===== src/rtl/grant_queue.sv =====
// grant_queue: captures the arbiter's winning payload into a small FIFO,
// tagged with its source, and hands it downstream over valid/ready.
// Also keeps saturating per-source accept counts and a sticky
// double-grant error flag. A global stall freezes every state update.
module grant_queue #(
    parameter int DATA_W = 8,
    parameter int DEPTH  = 4,
    parameter int CNT_W  = 8
) (
    input  logic                      clk,
    input  logic                      reset,
    input  logic                      stall,
    input  logic                      req_1,
    input  logic                      req_2,
    input  logic [DATA_W-1:0]         data_1,
    input  logic [DATA_W-1:0]         data_2,
    input  logic                      grant_1,
    input  logic                      grant_2,
    output logic                      ack_1,
    output logic                      ack_2,
    output logic                      out_valid,
    output logic [DATA_W-1:0]         out_data,
    output logic                      out_src,
    input  logic                      out_ready,
    output logic [$clog2(DEPTH):0]    count,
    output logic                      full,
    output logic                      empty,
    output logic [CNT_W-1:0]          acc_cnt_1,
    output logic [CNT_W-1:0]          acc_cnt_2,
    output logic                      dbl_err
);

    localparam int AW = $clog2(DEPTH);
    localparam int CW = AW + 1;
    localparam logic [CW-1:0] OCC_FULL = CW'(DEPTH);

    // Accept counters stop at all-ones instead of wrapping.
    function automatic logic [CNT_W-1:0] sat_inc(input logic [CNT_W-1:0] v);
        return (v == {CNT_W{1'b1}}) ? v : v + CNT_W'(1);
    endfunction

    logic [DATA_W-1:0] r_mem_data [DEPTH];
    logic              r_mem_src  [DEPTH];
    logic [AW-1:0]     r_wr_ptr;
    logic [AW-1:0]     r_rd_ptr;
    logic [CW-1:0]     r_count;
    logic [CNT_W-1:0]  r_acc_1;
    logic [CNT_W-1:0]  r_acc_2;
    logic              r_dbl_err;

    logic              w_full;
    logic              w_empty;
    logic              w_dgnt;
    logic              w_push_1;
    logic              w_push_2;
    logic              w_push;
    logic              w_pop;
    logic [DATA_W-1:0] w_wdata;
    logic              w_wsrc;

    assign w_full   = (r_count == OCC_FULL);
    assign w_empty  = (r_count == '0);
    assign w_dgnt   = grant_1 & grant_2;

    // A double grant never pushes; reset is folded in so no ack leaks
    // out while the queue is being cleared.
    assign w_push_1 = grant_1 & req_1 & ~grant_2 & ~w_full & ~stall & reset;
    assign w_push_2 = grant_2 & req_2 & ~grant_1 & ~w_full & ~stall & reset;
    assign w_push   = w_push_1 | w_push_2;
    assign w_pop    = ~w_empty & out_ready & ~stall;
    assign w_wdata  = w_push_2 ? data_2 : data_1;
    assign w_wsrc   = w_push_2;

    // Payload storage: written only on push, never reset.
    always_ff @(posedge clk) begin
        if (w_push) begin
            r_mem_data[r_wr_ptr] <= w_wdata;
            r_mem_src[r_wr_ptr]  <= w_wsrc;
        end
    end

    // Pointers and occupancy; stall is already folded into push/pop.
    always_ff @(posedge clk or negedge reset) begin
        if (!reset) begin
            r_wr_ptr <= '0;
            r_rd_ptr <= '0;
            r_count  <= '0;
        end else begin
            if (w_push) r_wr_ptr <= r_wr_ptr + AW'(1);
            if (w_pop)  r_rd_ptr <= r_rd_ptr + AW'(1);
            case ({w_push, w_pop})
                2'b10:   r_count <= r_count + CW'(1);
                2'b01:   r_count <= r_count - CW'(1);
                default: r_count <= r_count;
            endcase
        end
    end

    // Per-source accept counters and the sticky double-grant flag.
    always_ff @(posedge clk or negedge reset) begin
        if (!reset) begin
            r_acc_1   <= '0;
            r_acc_2   <= '0;
            r_dbl_err <= 1'b0;
        end else begin
            if (w_push_1) r_acc_1 <= sat_inc(r_acc_1);
            if (w_push_2) r_acc_2 <= sat_inc(r_acc_2);
            if (w_dgnt && !stall) r_dbl_err <= 1'b1;
        end
    end

    assign ack_1     = w_push_1;
    assign ack_2     = w_push_2;
    assign out_valid = ~w_empty;
    assign out_data  = w_empty ? '0 : r_mem_data[r_rd_ptr];
    assign out_src   = w_empty ? 1'b0 : r_mem_src[r_rd_ptr];
    assign count     = r_count;
    assign full      = w_full;
    assign empty     = w_empty;
    assign acc_cnt_1 = r_acc_1;
    assign acc_cnt_2 = r_acc_2;
    assign dbl_err   = r_dbl_err;

endmodule


===== config.mk =====
export PLATFORM = ihp-sg13g2
export DESIGN_NAME = grant_queue
export DESIGN_NICKNAME = d
export VERILOG_FILES = /design/src/rtl/grant_queue.sv
export SDC_FILE = /design/constraint.sdc
export NUM_CORES = 1
export LEC_CHECK = 0
export ABC_AREA = 1
export ABC_CLOCK_PERIOD_IN_PS = 1000
export BUFFER_PORTS_ARGS = -buffer_cell sg13g2_buf_2
export CAP_MARGIN = 25
export CORE_AREA = 20 20 140 143
export DETAILED_ROUTE_END_ITERATION = 10
export DIE_AREA = 0 0 160 163
export PLACE_DENSITY = 0.61
export SLEW_MARGIN = 20
export SYNTH_ARGS = -nofsm -noshare
export SYNTH_HDL_FRONTEND = slang
export SYNTH_SLANG_ARGS = --single-unit

===== constraint.sdc =====
create_clock -name clk -period 1 [get_ports clk]
set_input_delay 0.1 -clock clk [delete_from_list [all_inputs] [get_ports clk]]
set_output_delay 0.1 -clock clk [all_outputs]
set_load 0.1 [all_outputs]

# Yosys cells after proc, flatten, opt, wreduce, memory -nomap -nowiden
# Memory sizes are Yosys's and may differ from the RTL's.
# Cells that the tools add are included.
# totals
ff_bits,24
mem_bits_rw,36
out_inout_bits,34
wordCells,52
n_memories,2
# classes
addsub,6
n_eq_ne,5
muxes,6
bitwise_logic,21
n_reduce_logical,6
# mem_list
memory,depth,word_bits,read_ports,rd_ports_with_merged_regs,write_ports,line_no,rtl
r_mem_data,4,8,1,0,1,42,logic [DATA_W-1:0] r_mem_data [DEPTH];
r_mem_src,4,1,1,0,1,43,logic r_mem_src [DEPTH];
# ops
operator,count
adder 8 x 1 -> 8 bit (second input constant),2
== test 8 bit (second input constant),2
two-way mux 8 bit,2
AND 1 bit,13
inverter 1 bit,7
one-hot mux 3 bit (2 select lines),1
adder 2 x 1 -> 2 bit (second input constant),2
AND reduction 2 bit,2
adder 3 x 1 -> 3 bit (second input constant),1
== test 3 bit (second input constant),1
zero test 3 bit,1
two-way mux 1 bit,3
subtractor 3 x 1 -> 3 bit (second input constant),1
== test 2 x 1 -> 1 bit (second input constant),1
== test 2 bit (second input constant),1
nonzero test 2 bit,1
logical AND 1 bit,1
zero test 1 bit,1
OR 1 bit,1

# Logic depth before layout (Yosys ltp)
# Gate-level depths: netlist of the first run.
# logic_depth
ltp_word,8
mapped_depth,10
mapped_depth_nobuf,9

# Worst setup path after synthesis of the first run
# No wires, ideal clock.
# synth_path
kind,register to output
startpoint,"reg r_count[0], in the netlist count[0]"
endpoint,out out_data[0]
arrival_time_ns,2.329
slack_ns,-1.429
stages_incl_launch_ff,5
n_path_buf,0
path_cell_list,dfrbpq_1 -> nor2_2 -> nand2_1 -> inv_1 -> a21oi_1
# synth_via
elab_chain_cells,2
# synth_rtl
element,line_no,rtl
"start, declared",46,logic [CW-1:0] r_count;
"start signal, assigned",92,2'b10: r_count <= r_count + CW'(1);
"start signal, assigned",93,2'b01: r_count <= r_count - CW'(1);
"start signal, assigned",94,default: r_count <= r_count;
zero test 3 bit,62,assign w_empty = (r_count == '0);
via empty,27,"output logic empty,"
two-way mux 8 bit,115,assign out_data = w_empty ? '0 : r_mem_data[r_rd_ptr];
"end, declared",22,"output logic [DATA_W-1:0] out_data,"
# The timed path passes the listed nets, and every way through them passes these cells.

# Worst setup path in the final report of the first run
# layout_path
startpoint,"reg r_count[1], in the netlist count[1]"
endpoint,out out_data[7]
# layout_via
elab_chain_cells,2
# layout_rtl
element,line_no
zero test 3 bit,62
two-way mux 8 bit,115
# Every way passes these cells.

==> results of run 1 <==
-- layout by cell type (no fill, tap or decap), drive strengths merged --
cell type and n:
buf 200, nand2 85, inv 64, o21ai 62
dfrbpq 60, tiehi 36, a21oi 32, nor2 24
nand3 12, xnor2 9, nor2b 6, xor2 5
nand2b 4, nor3 3, a21o 1
-- power breakdown --
part / switching [W] / internal [W] / total (W)
clock network: 0.000745 / 0.00134 / 0.00208
registers: 0.000274 / 0.00441 / 0.00468
logic: 0.00379 / 0.00316 / 0.00695
-- path summary, 6_finish.rpt --
check | to | slack, ns | depth (start not counted)
max | out_data[7] | -0.23 | 8
min | r_mem_data[3][6] | 0.05 | 5
max reg2reg | r_mem_data[2][0] | -0.18 | 11
min reg2reg | dbl_err | 0.29 | 1
max in group asynchronous | r_rd_ptr[1] | 0.48 | 4
min in group asynchronous | acc_cnt_1[0] | 0.19 | 3
-- state kept, by name, summed over array words and instances, names as in the netlist --
name        flops
acc_cnt_1       8
acc_cnt_2       8
count           3
dbl_err         1
r_mem_data     32
r_mem_src       4
r_rd_ptr        2
r_wr_ptr        2
-- through the flow --
stage	worst slack, ns	hold WS (ns)	setup TNS (ns)	util	power [W]
2_1_floorplan	-0.6768	0.1970	-37.99	-	0.008004
3_3_place_gp	-0.1753	0.2759	-3.941	0.5275	0.01035
3_5_place_dp	-0.2238	0.2841	-4.867	0.5275	0.01040
4_1_cts	-0.2297	0.06649	-6.825	0.6272	0.01315
5_1_grt	-0.3035	0.05170	-14.20	0.6712	0.01428
6_report	-0.2326	0.05008	-9.147	0.6712	0.01372
-- logic make-up (layout without fill, tap and decap cells) --
logic type,after synthesis,after routing,synth area share
xor+xnor,14,14,0.03615
flops,60,60,0.5229
compound gates,95,95,0.1549
buf+inv,72,264,0.08812
simple gates,134,134,0.1966
other cells,1,36,0.001291
-- Yosys cell counts --
cell type / number / area, µm²
inv_1: 58 / 315.7
nand2_1: 77 / 558.8
nand2_2: 8 / 87.09
buf_8: 4 / 94.35
dfrbpq_1: 60 / 2939
nor2b_2: 4 / 50.80
buf_4: 1 / 14.52
inv_2: 1 / 7.258
o21ai_1: 62 / 562.5
nand3_1: 12 / 108.9
buf_1: 6 / 43.55
a21o_1: 1 / 12.70
tiehi: 1 / 7.258
xor2_1: 5 / 72.58
nor2b_1: 2 / 18.14
nor2_2: 5 / 54.43
nor3_1: 1 / 9.072
inv_4: 1 / 10.89
a21oi_1: 31 / 281.2
a21oi_2: 1 / 14.52
nand2b_2: 2 / 29.03
nor3_2: 2 / 32.66
nand2b_1: 2 / 18.14
nor2_1: 19 / 137.9
xnor2_1: 9 / 130.6
buf_2: 1 / 9.072
-- routing by layer --
metal / vias up / routed length (µm) / track usage
Metal2: 1333 / 6932 / 0.1722
Metal3: 42 / 5570 / 0.1056
Metal1: 1648 / - / -
Metal4: 0 / 309 / 0.0001765
Metal5: - / 0 / 0
-- final cells by class --
class                           count  area share
Inverter                           60     0.04150
Multi-Input combinational cell    243      0.2721
Clock inverter                      4    0.002316
Clock buffer                       28     0.05018
Sequential cell                    60      0.3135
Tie cell                           36     0.02779
Timing Repair Buffer              172      0.2926
-- critical path: stages (launching register included) --
cell,delay (ns)
dfrbpq_2,0.19
nor2_2,0.07
buf_2,0.09
nand2_2,0.08
buf_8,0.10
inv_16,0.04
buf_8,0.07
a21oi_2,0.04
buf_16,0.12
-- timing repair --
action,CTS,global route
pin swaps,27,22
setup endpoints to repair,59,80
gates resized for setup,105,77
setup buffers,23,22
hold endpoints to repair,0,0
==> results.py, run 1 <==
metrics = {
    "outcome": {
        "outcome": "finished, violations left",
        "violations": "fanout limit, setup timing",
    },
    "grt": {
        "grt_overflow": 0,
        "antenna_found_initial": 0,
        "gr-usage-all-layers": 0.06737,
        "grt_pass1_wl_um": 19580,
        "grt_max_degree": 17,
        "grt_pass1_vias": 3115,
    },
    "final_layout": {
        "antenna_cells": 0,
        "synthToLayoutAreaGrowth_pct": 67.24,
        "finish.instance_area_mm2": 0.009400,
        "drive_above_1_share": 0.4378,
        "instances_no_fill": 603,
        "multi_input_area_mm2": 0.002558,
        "area.sequential_mm2": 0.002947,
        "n_fill_cell": 665,
        "nNetsFinal": 614,
    },
    "die": {
        "core_mm2": 0.01401,
        "die-area_mm2": 0.02608,
        "die_h_um": 163,
        "pin_count": 58,
        "dieWidth_um": 160,
        "placementRows": 31,
        "n_tap_cell": 0,
        "start_util": 0.4013,
    },
    "logic_synthesis": {
        "synth-seq-area-share": 0.5229,
        "yosys_warnings": 1,
        "synthCells": 376,
        "syn-cell-area_mm2": 0.005621,
        "synth-seq-cells": 60,
        "synth_cell_types": 26,
        "avgSynthCellArea_um2": 14.95,
    },
    "timing": {
        "setup_viol": 70,
        "fin_worst_skew_ns": 0.005369,
        "period_share": 1.233,
        "relSlewSlack": 0.8972,
        "fmax_mhz": 811.3,
        "rsz0062_at_grt": "true",
        "finalWorstSetupSlack_ns": -0.2326,
        "drv_fanout": 1,
        "finalMaxSlewViolations": 0,
        "tightest_slew_ns": 0.2577,
        "hold_viol": 0,
        "min_period_ns": 1.233,
    },
    "clock_tree": {
        "cts_tree": "done",
        "numCtsBuffers": 17,
        "clk_latency_ns": 0.33,
        "cts.clk_slew.worst_paths_ns": 0.03,
        "htree_levels": 4,
        "postCtsHoldBufs": 0,
        "cts-root-buf": "buf_4",
        "cts.sinks": 60,
        "clockBufferDepth": 2,
    },
    "critical_path": {
        "crit_type": "register to output port",
        "endpoint_kind": "output port",
        "crit_start": "count[1]",
        "arrival_ns": 1.13,
        "crit_path_start_kind": "register",
        "r2r_start": "count[0]",
        "crit_fanout": 8,
        "required_ns": 0.90,
    },
    "min_path": {
        "hold_start": "data_1[6]",
        "hold_path_class": "input pin to register",
    },
    "placed_design": {
        "place_congestion": 0.5398,
        "placedCellCount": 534,
        "dpl-instance-area_mm2": 0.007388,
        "port_buffers": 57,
        "dp_hpwl_um": 9104,
    },
    "detailed_routing": {
        "first_pass_iters": 4,
        "via_per_inst": 5.013,
        "wl_per_cell_um": 21.25,
        "wl_um": 12810,
        "via_count": 3023,
        "drc": 0,
        "postRouteAntennaNets": 0,
        "drt-initial-drc-count": 145,
    },
    "pwr": {
        "leakagePower_nw": 384.4,
        "irDropWorstVdd_uv": 27340,
        "power_density_mw_per_mm2": 1460,
    },
    "job": {
        "drv_cap": 0,
    },
}
Power figures use the tool's default switching activity.
==> inputs of run 2 (changes only) <==
--- a/config.mk
+++ b/config.mk
@@ -13,6 +13,7 @@
 export DETAILED_ROUTE_END_ITERATION = 10
 export DIE_AREA = 0 0 160 163
 export PLACE_DENSITY = 0.61
+export SETUP_SLACK_MARGIN = 0.1
 export SLEW_MARGIN = 20
 export SYNTH_ARGS = -nofsm -noshare
 export SYNTH_HDL_FRONTEND = slang
==> run 2 against run 1 <==
The flow still finishes with violations (fanout limit, setup timing). Combinational power decreased by 4.6%. Power down 2.2%. Clock skew barely moved. Critical path type unchanged. Largest cell class unchanged. Sequential power hardly changed. Global-route usage is 0.16 points higher. Routed wire length increased by 1.5%. Die area is the same. Critical path depth up 1. Final cell count increased by 0.50%. Non-clock buffer count rose by 3. First-iteration DRC count down 30%.
==> results.py, run 2 (synthesis results as in run 1) <==
metrics = {
    "timing": {
        "period_share": 1.258,
        "whs_ns": 0.07141,
        "drv_fanout": 1,
        "tightest_slew_ns": 0.2281,
        "setup_viol": 70,
        "finalWorstSetupSlack_ns": -0.2583,
        "relSlewSlack": 0.9090,
        "hold_viol": 0,
        "fmax_mhz": 794.7,
        "fin_worst_skew_ns": 0.005094,
        "finalMaxSlewViolations": 0,
        "min_period_ns": 1.258,
        "rsz0062_at_grt": "true",
    },
    "detailed_routing": {
        "first_pass_iters": 7,
        "wl_um": 13010,
        "via_count": 3025,
        "postRouteAntennaNets": 0,
        "drc": 0,
        "drt-initial-drc-count": 101,
        "via_per_inst": 4.992,
        "wl_per_cell_um": 21.47,
    },
    "clock_tree": {
        "htree_levels": 4,
        "clockBufferDepth": 2,
        "numCtsBuffers": 17,
        "cts.clk_slew.worst_paths_ns": 0.03,
        "cts.sinks": 60,
        "cts-root-buf": "buf_4",
        "cts_tree": "done",
        "clk_latency_ns": 0.33,
    },
    "grt": {
        "grt.metal4_usage": 0.001765,
        "busiest_layer": "Metal2",
        "use_metal2": 0.1780,
        "grt_max_degree": 17,
        "gr-usage-all-layers": 0.06897,
        "antenna_found_initial": 0,
        "grtUsagemetal3": 0.1056,
        "grt_pass1_wl_um": 20350,
        "grt_pass1_vias": 3234,
        "grt_overflow": 0,
    },
    "die": {
        "start_util": 0.4013,
        "dieWidth_um": 160,
        "die-area_mm2": 0.02608,
        "placementRows": 31,
        "die_h_um": 163,
        "pin_count": 58,
        "n_tap_cell": 0,
        "core_mm2": 0.01401,
    },
    "pwr": {
        "irDropWorstVdd_uv": 24530,
        "leakagePower_nw": 396.2,
        "power_density_mw_per_mm2": 1475,
        "fin_total_pwr_w": 0.01342,
    },
    "final_layout": {
        "final_common_cell": "buf_1",
        "n_fill_cell": 685,
        "nNetsFinal": 617,
        "regMostFlops": "r_mem_data",
        "largest_reg_flops": 32,
        "synthToLayoutAreaGrowth_pct": 61.81,
        "final_cell_mix": "buf_1 (65), o21ai_1 (62), buf_2 (61)",
        "drive_above_1_share": 0.3944,
        "antenna_cells": 0,
        "instances_no_fill": 606,
    },
    "outcome": {
        "violations": "fanout limit, setup timing",
        "outcome": "finished, violations left",
    },
    "placed_design": {
        "port_buffers": 57,
        "placedCellCount": 542,
        "place_congestion": 0.5537,
        "dp_hpwl_um": 9342,
    },
    "job": {
        "drv_cap": 0,
    },
    "critical_path": {
        "arrival_ns": 1.16,
        "crit_type": "register to output port",
        "crit_path_top_delay_cell": "dfrbpq_2",
        "crit_path_start_kind": "register",
        "cp_common_cell": "buf_16",
        "slowest_delay_ns": 0.18,
        "crit_chain": "buf_1, nor2_2, buf_2, nand2_2, buf_8, inv_8, buf_16, a21oi_2, buf_16",
        "crit_fanout": 7,
        "required_ns": 0.90,
        "endpoint_kind": "output port",
    },
    "min_path": {
        "hold_path_class": "input pin to register",
    },
}
==> run 2: path summary, 6_finish.rpt <==
| path | end | slack (ns) | cells past startpoint | startpoint |
|---|---|---|---|---|
| max | out_data[6] | -0.26 | 9 | count[0] |
| min in group asynchronous | dbl_err | 0.26 | 3 | reset |
| max reg2reg | r_mem_data[0][0] | -0.24 | 11 | count[0] |
| min | dbl_err | 0.07 | 3 | grant_2 |
| min reg2reg | dbl_err | 0.29 | 1 | dbl_err |
| max in group asynchronous | acc_cnt_2[5] | 0.45 | 4 | reset |
==> run 2: worst max-delay path, delay by kind of cell, from the launching register on <==
family                 cells  cell delay (ns)
buffers and inverters      6             0.46
flip-flops                 1             0.18
AO/OA/AOI/OAI              1             0.11
AND/OR/NAND/NOR            2             0.07
==> run 2: area by class of cell <==
class | count | area (µm²) | share of cell area
Timing Repair Buffer | 175 | 2571 | 0.2827
Inverter | 60 | 372.0 | 0.04089
Clock buffer | 28 | 471.7 | 0.05187
Sequential cell | 60 | 2948 | 0.3242
Multi-Input combinational cell | 243 | 2449 | 0.2693
Clock inverter | 4 | 21.77 | 0.002394
Tie cell | 36 | 261.3 | 0.02873
==> run 2: what timing repair did <==
item	in CTS	in global routing
hold buffers	0	0
pin swaps	24	5
gates resized for setup	134	23
hold endpoints to repair	0	0
endpoints found under the setup margin	84	87
cloned	0	0
setup buffers	27	5
==> run 2: report_power, final <==
part           total, W  internal, W  switching (W)
Combinational   0.00663      0.00299        0.00364
Clock           0.00208      0.00134       0.000743
Sequential      0.00470      0.00441       0.000288
==> run 2: metrics by stage <==
stage / util / TNS [ns] / instance area, µm² / setup WS [ns]
2_1_floorplan: - / -37.99 / 5997 / -0.6768
3_3_place_gp: 0.5313 / -2.968 / 7441 / -0.1028
5_1_grt: 0.6494 / -18.36 / 9096 / -0.3612
3_5_place_dp: 0.5313 / -4.706 / 7441 / -0.1411
4_1_cts: 0.6383 / -11.98 / 8940 / -0.2679
6_report: 0.6494 / -12.12 / 9096 / -0.2583
==> run 2: per-layer routing <==
metal   part of all wire  wire length [µm]
Metal2              0.54              7076
Metal3              0.43              5544
Metal5                 0                 0
Metal4             0.030               389
==> inputs of run 3 (changes only) <==
--- a/config.mk
+++ b/config.mk
@@ -6,13 +6,13 @@
 export NUM_CORES = 1
 export LEC_CHECK = 0
 export ABC_AREA = 1
-export ABC_CLOCK_PERIOD_IN_PS = 1000
+export ABC_CLOCK_PERIOD_IN_PS = 1400
 export BUFFER_PORTS_ARGS = -buffer_cell sg13g2_buf_2
 export CAP_MARGIN = 25
 export CORE_AREA = 20 20 140 143
 export DETAILED_ROUTE_END_ITERATION = 10
 export DIE_AREA = 0 0 160 163
-export PLACE_DENSITY = 0.61
+export PLACE_DENSITY = 0.58
 export SETUP_SLACK_MARGIN = 0.1
 export SLEW_MARGIN = 20
 export SYNTH_ARGS = -nofsm -noshare
==> constraint.sdc (replaced) <==
create_clock -name clk -period 1.4 [get_ports clk]
set_input_delay 0.14 -clock clk [delete_from_list [all_inputs] [get_ports clk]]
set_output_delay 0.14 -clock clk [all_outputs]
set_load 0.1 [all_outputs]
==> run 3 against run 2 <==
The flow finishes with violations (fanout limit). Clock-buffer cell count unchanged. Routed wire length down 15%. Sequential share of layout area grew 6.4 points. Final cell count shrank 13%. Non-clock buffer count decreased by 78. Critical path type unchanged. Highest routed layer unchanged.
==> results.py, run 3 (synthesis results as in run 1) <==
metrics = {
    "grt": {
        "use_metal2": 0.1396,
        "grt_pass1_wl_um": 17100,
        "grt.metal4_usage": 0,
        "antenna_found_initial": 0,
        "grt_overflow": 0,
        "grtUsagemetal3": 0.1002,
        "gr-usage-all-layers": 0.05875,
        "grt_max_degree": 17,
        "busiest_layer": "Metal2",
        "grt_pass1_vias": 2711,
    },
    "die": {
        "core_mm2": 0.01401,
        "pin_count": 58,
        "die_h_um": 163,
        "start_util": 0.4013,
        "n_tap_cell": 0,
        "die-area_mm2": 0.02608,
        "dieWidth_um": 160,
        "placementRows": 31,
    },
    "final_layout": {
        "finish.utilization": 0.5424,
        "antenna_cells": 0,
        "n_fill_cell": 799,
        "multi_input_area_mm2": 0.002284,
        "largest_reg_flops": 32,
        "final_cell_mix": "nand2_1 (73), o21ai_1 (62), inv_1 (57)",
        "area.sequential_mm2": 0.002948,
        "synthToLayoutAreaGrowth_pct": 35.15,
        "nNetsFinal": 539,
        "final_common_cell": "nand2_1",
        "drive_above_1_share": 0.2746,
        "regMostFlops": "r_mem_data",
        "instances_no_fill": 528,
    },
    "detailed_routing": {
        "drt-initial-drc-count": 85,
        "first_pass_iters": 4,
        "wl_um": 11080,
        "wl_per_cell_um": 20.98,
        "via_count": 2708,
        "drc": 0,
        "via_per_inst": 5.129,
        "postRouteAntennaNets": 0,
    },
    "clock_tree": {
        "clockBufferDepth": 2,
        "cts.sinks": 60,
        "clk_latency_ns": 0.33,
        "cts_tree": "done",
        "numCtsBuffers": 17,
        "htree_levels": 4,
        "cts.clk_slew.worst_paths_ns": 0.03,
        "cts-root-buf": "buf_4",
    },
    "outcome": {
        "violations": "fanout limit",
        "outcome": "finished, violations left",
    },
    "timing": {
        "hold_viol": 0,
        "tightest_slew_ns": 0.2958,
        "fin_worst_skew_ns": 0.007627,
        "drv_fanout": 1,
        "relSlewSlack": 0.8820,
        "period_share": 0.8894,
        "setup_viol": 0,
        "fmax_mhz": 803.1,
        "finalMaxSlewViolations": 0,
        "min_period_ns": 1.245,
        "rsz0062_at_grt": "true",
    },
    "pwr": {
        "fin_total_pwr_w": 0.008729,
        "leakagePower_nw": 452.0,
        "power_density_mw_per_mm2": 1149,
        "irDropWorstVdd_uv": 17180,
    },
    "placed_design": {
        "dp_hpwl_um": 8395,
        "place_congestion": 0.5368,
        "placedCellCount": 481,
        "port_buffers": 57,
    },
    "min_path": {
        "hold_path_class": "input pin to register",
        "hold_start": "grant_2",
    },
    "critical_path": {
        "required_ns": 1.26,
        "arrival_ns": 1.11,
        "crit_start": "r_rd_ptr[0]",
        "crit_path_start_kind": "register",
        "r2r_start": "count[2]",
        "endpoint_kind": "output port",
        "ff2ff_setup_slack_ns": 0.24,
        "crit_type": "register to output port",
        "crit_fanout": 7,
    },
    "job": {
        "drv_cap": 0,
    },
}
run 3: worst paths after layout:
kind | to | cells past startpoint
setup reg to reg | r_mem_data[2][0] | 10
hold reg to reg | acc_cnt_1[5] | 1
setup / recovery | out_data[7] | 6
max in group asynchronous | acc_cnt_2[5] | 4
hold / removal | dbl_err | 2
min in group asynchronous | r_rd_ptr[0] | 2
run 3: area by class of cell:
class / instances / area share
tie: 36 / 0.03439
inverter: 60 / 0.04896
timing repair buffer: 97 / 0.1629
multi-input combinational: 243 / 0.3007
clock inverter: 4 / 0.002866
sequential: 60 / 0.3881
clock buffer: 28 / 0.06210
run 3: metal layers:
layer | routed length [µm] | up-vias
Metal2 | 5549 | 1178
Metal1 | - | 1487
Metal3 | 5280 | 43
Metal4 | 247 | 0
Metal5 | 0 | -
run 3: per-stage QoR:
stage | hold slack (ns) | setup slack, ns | TNS [ns] | area, µm²
floorplan | 0.2370 | -0.2768 | -12.32 | 5997
global placement | 0.2848 | 0.1504 | 0 | 6797
detailed placement | 0.2851 | 0.1250 | 0 | 6797
CTS | 0.003764 | 0.1063 | 0 | 7352
global route | 0.006601 | 0.05188 | 0 | 7597
finish | 0.03685 | 0.1548 | 0 | 7597
run 3: where the power goes:
group	switching (W)	total (W)	internal, W
registers	0.000241	0.00340	0.00315
clock network	0.000521	0.00148	0.000956
logic	0.00237	0.00386	0.00148
run 3: worst max-delay path: stages, from the launching register on:
cell and delay (ns):
dfrbpq_2 0.22, inv_4 0.06, buf_8 0.09, a21oi_1 0.07, o21ai_1 0.09, a21oi_2 0.12, buf_16 0.12
run 3: repair_timing:
item                                    4_1_cts  5_1_grt
pin swaps                                     2        9
endpoints found under the setup margin       10       42
setup buffers                                 2       12
resized for setup                            15       25
hold endpoints to repair                      0        2
hold buffers                                  0        1
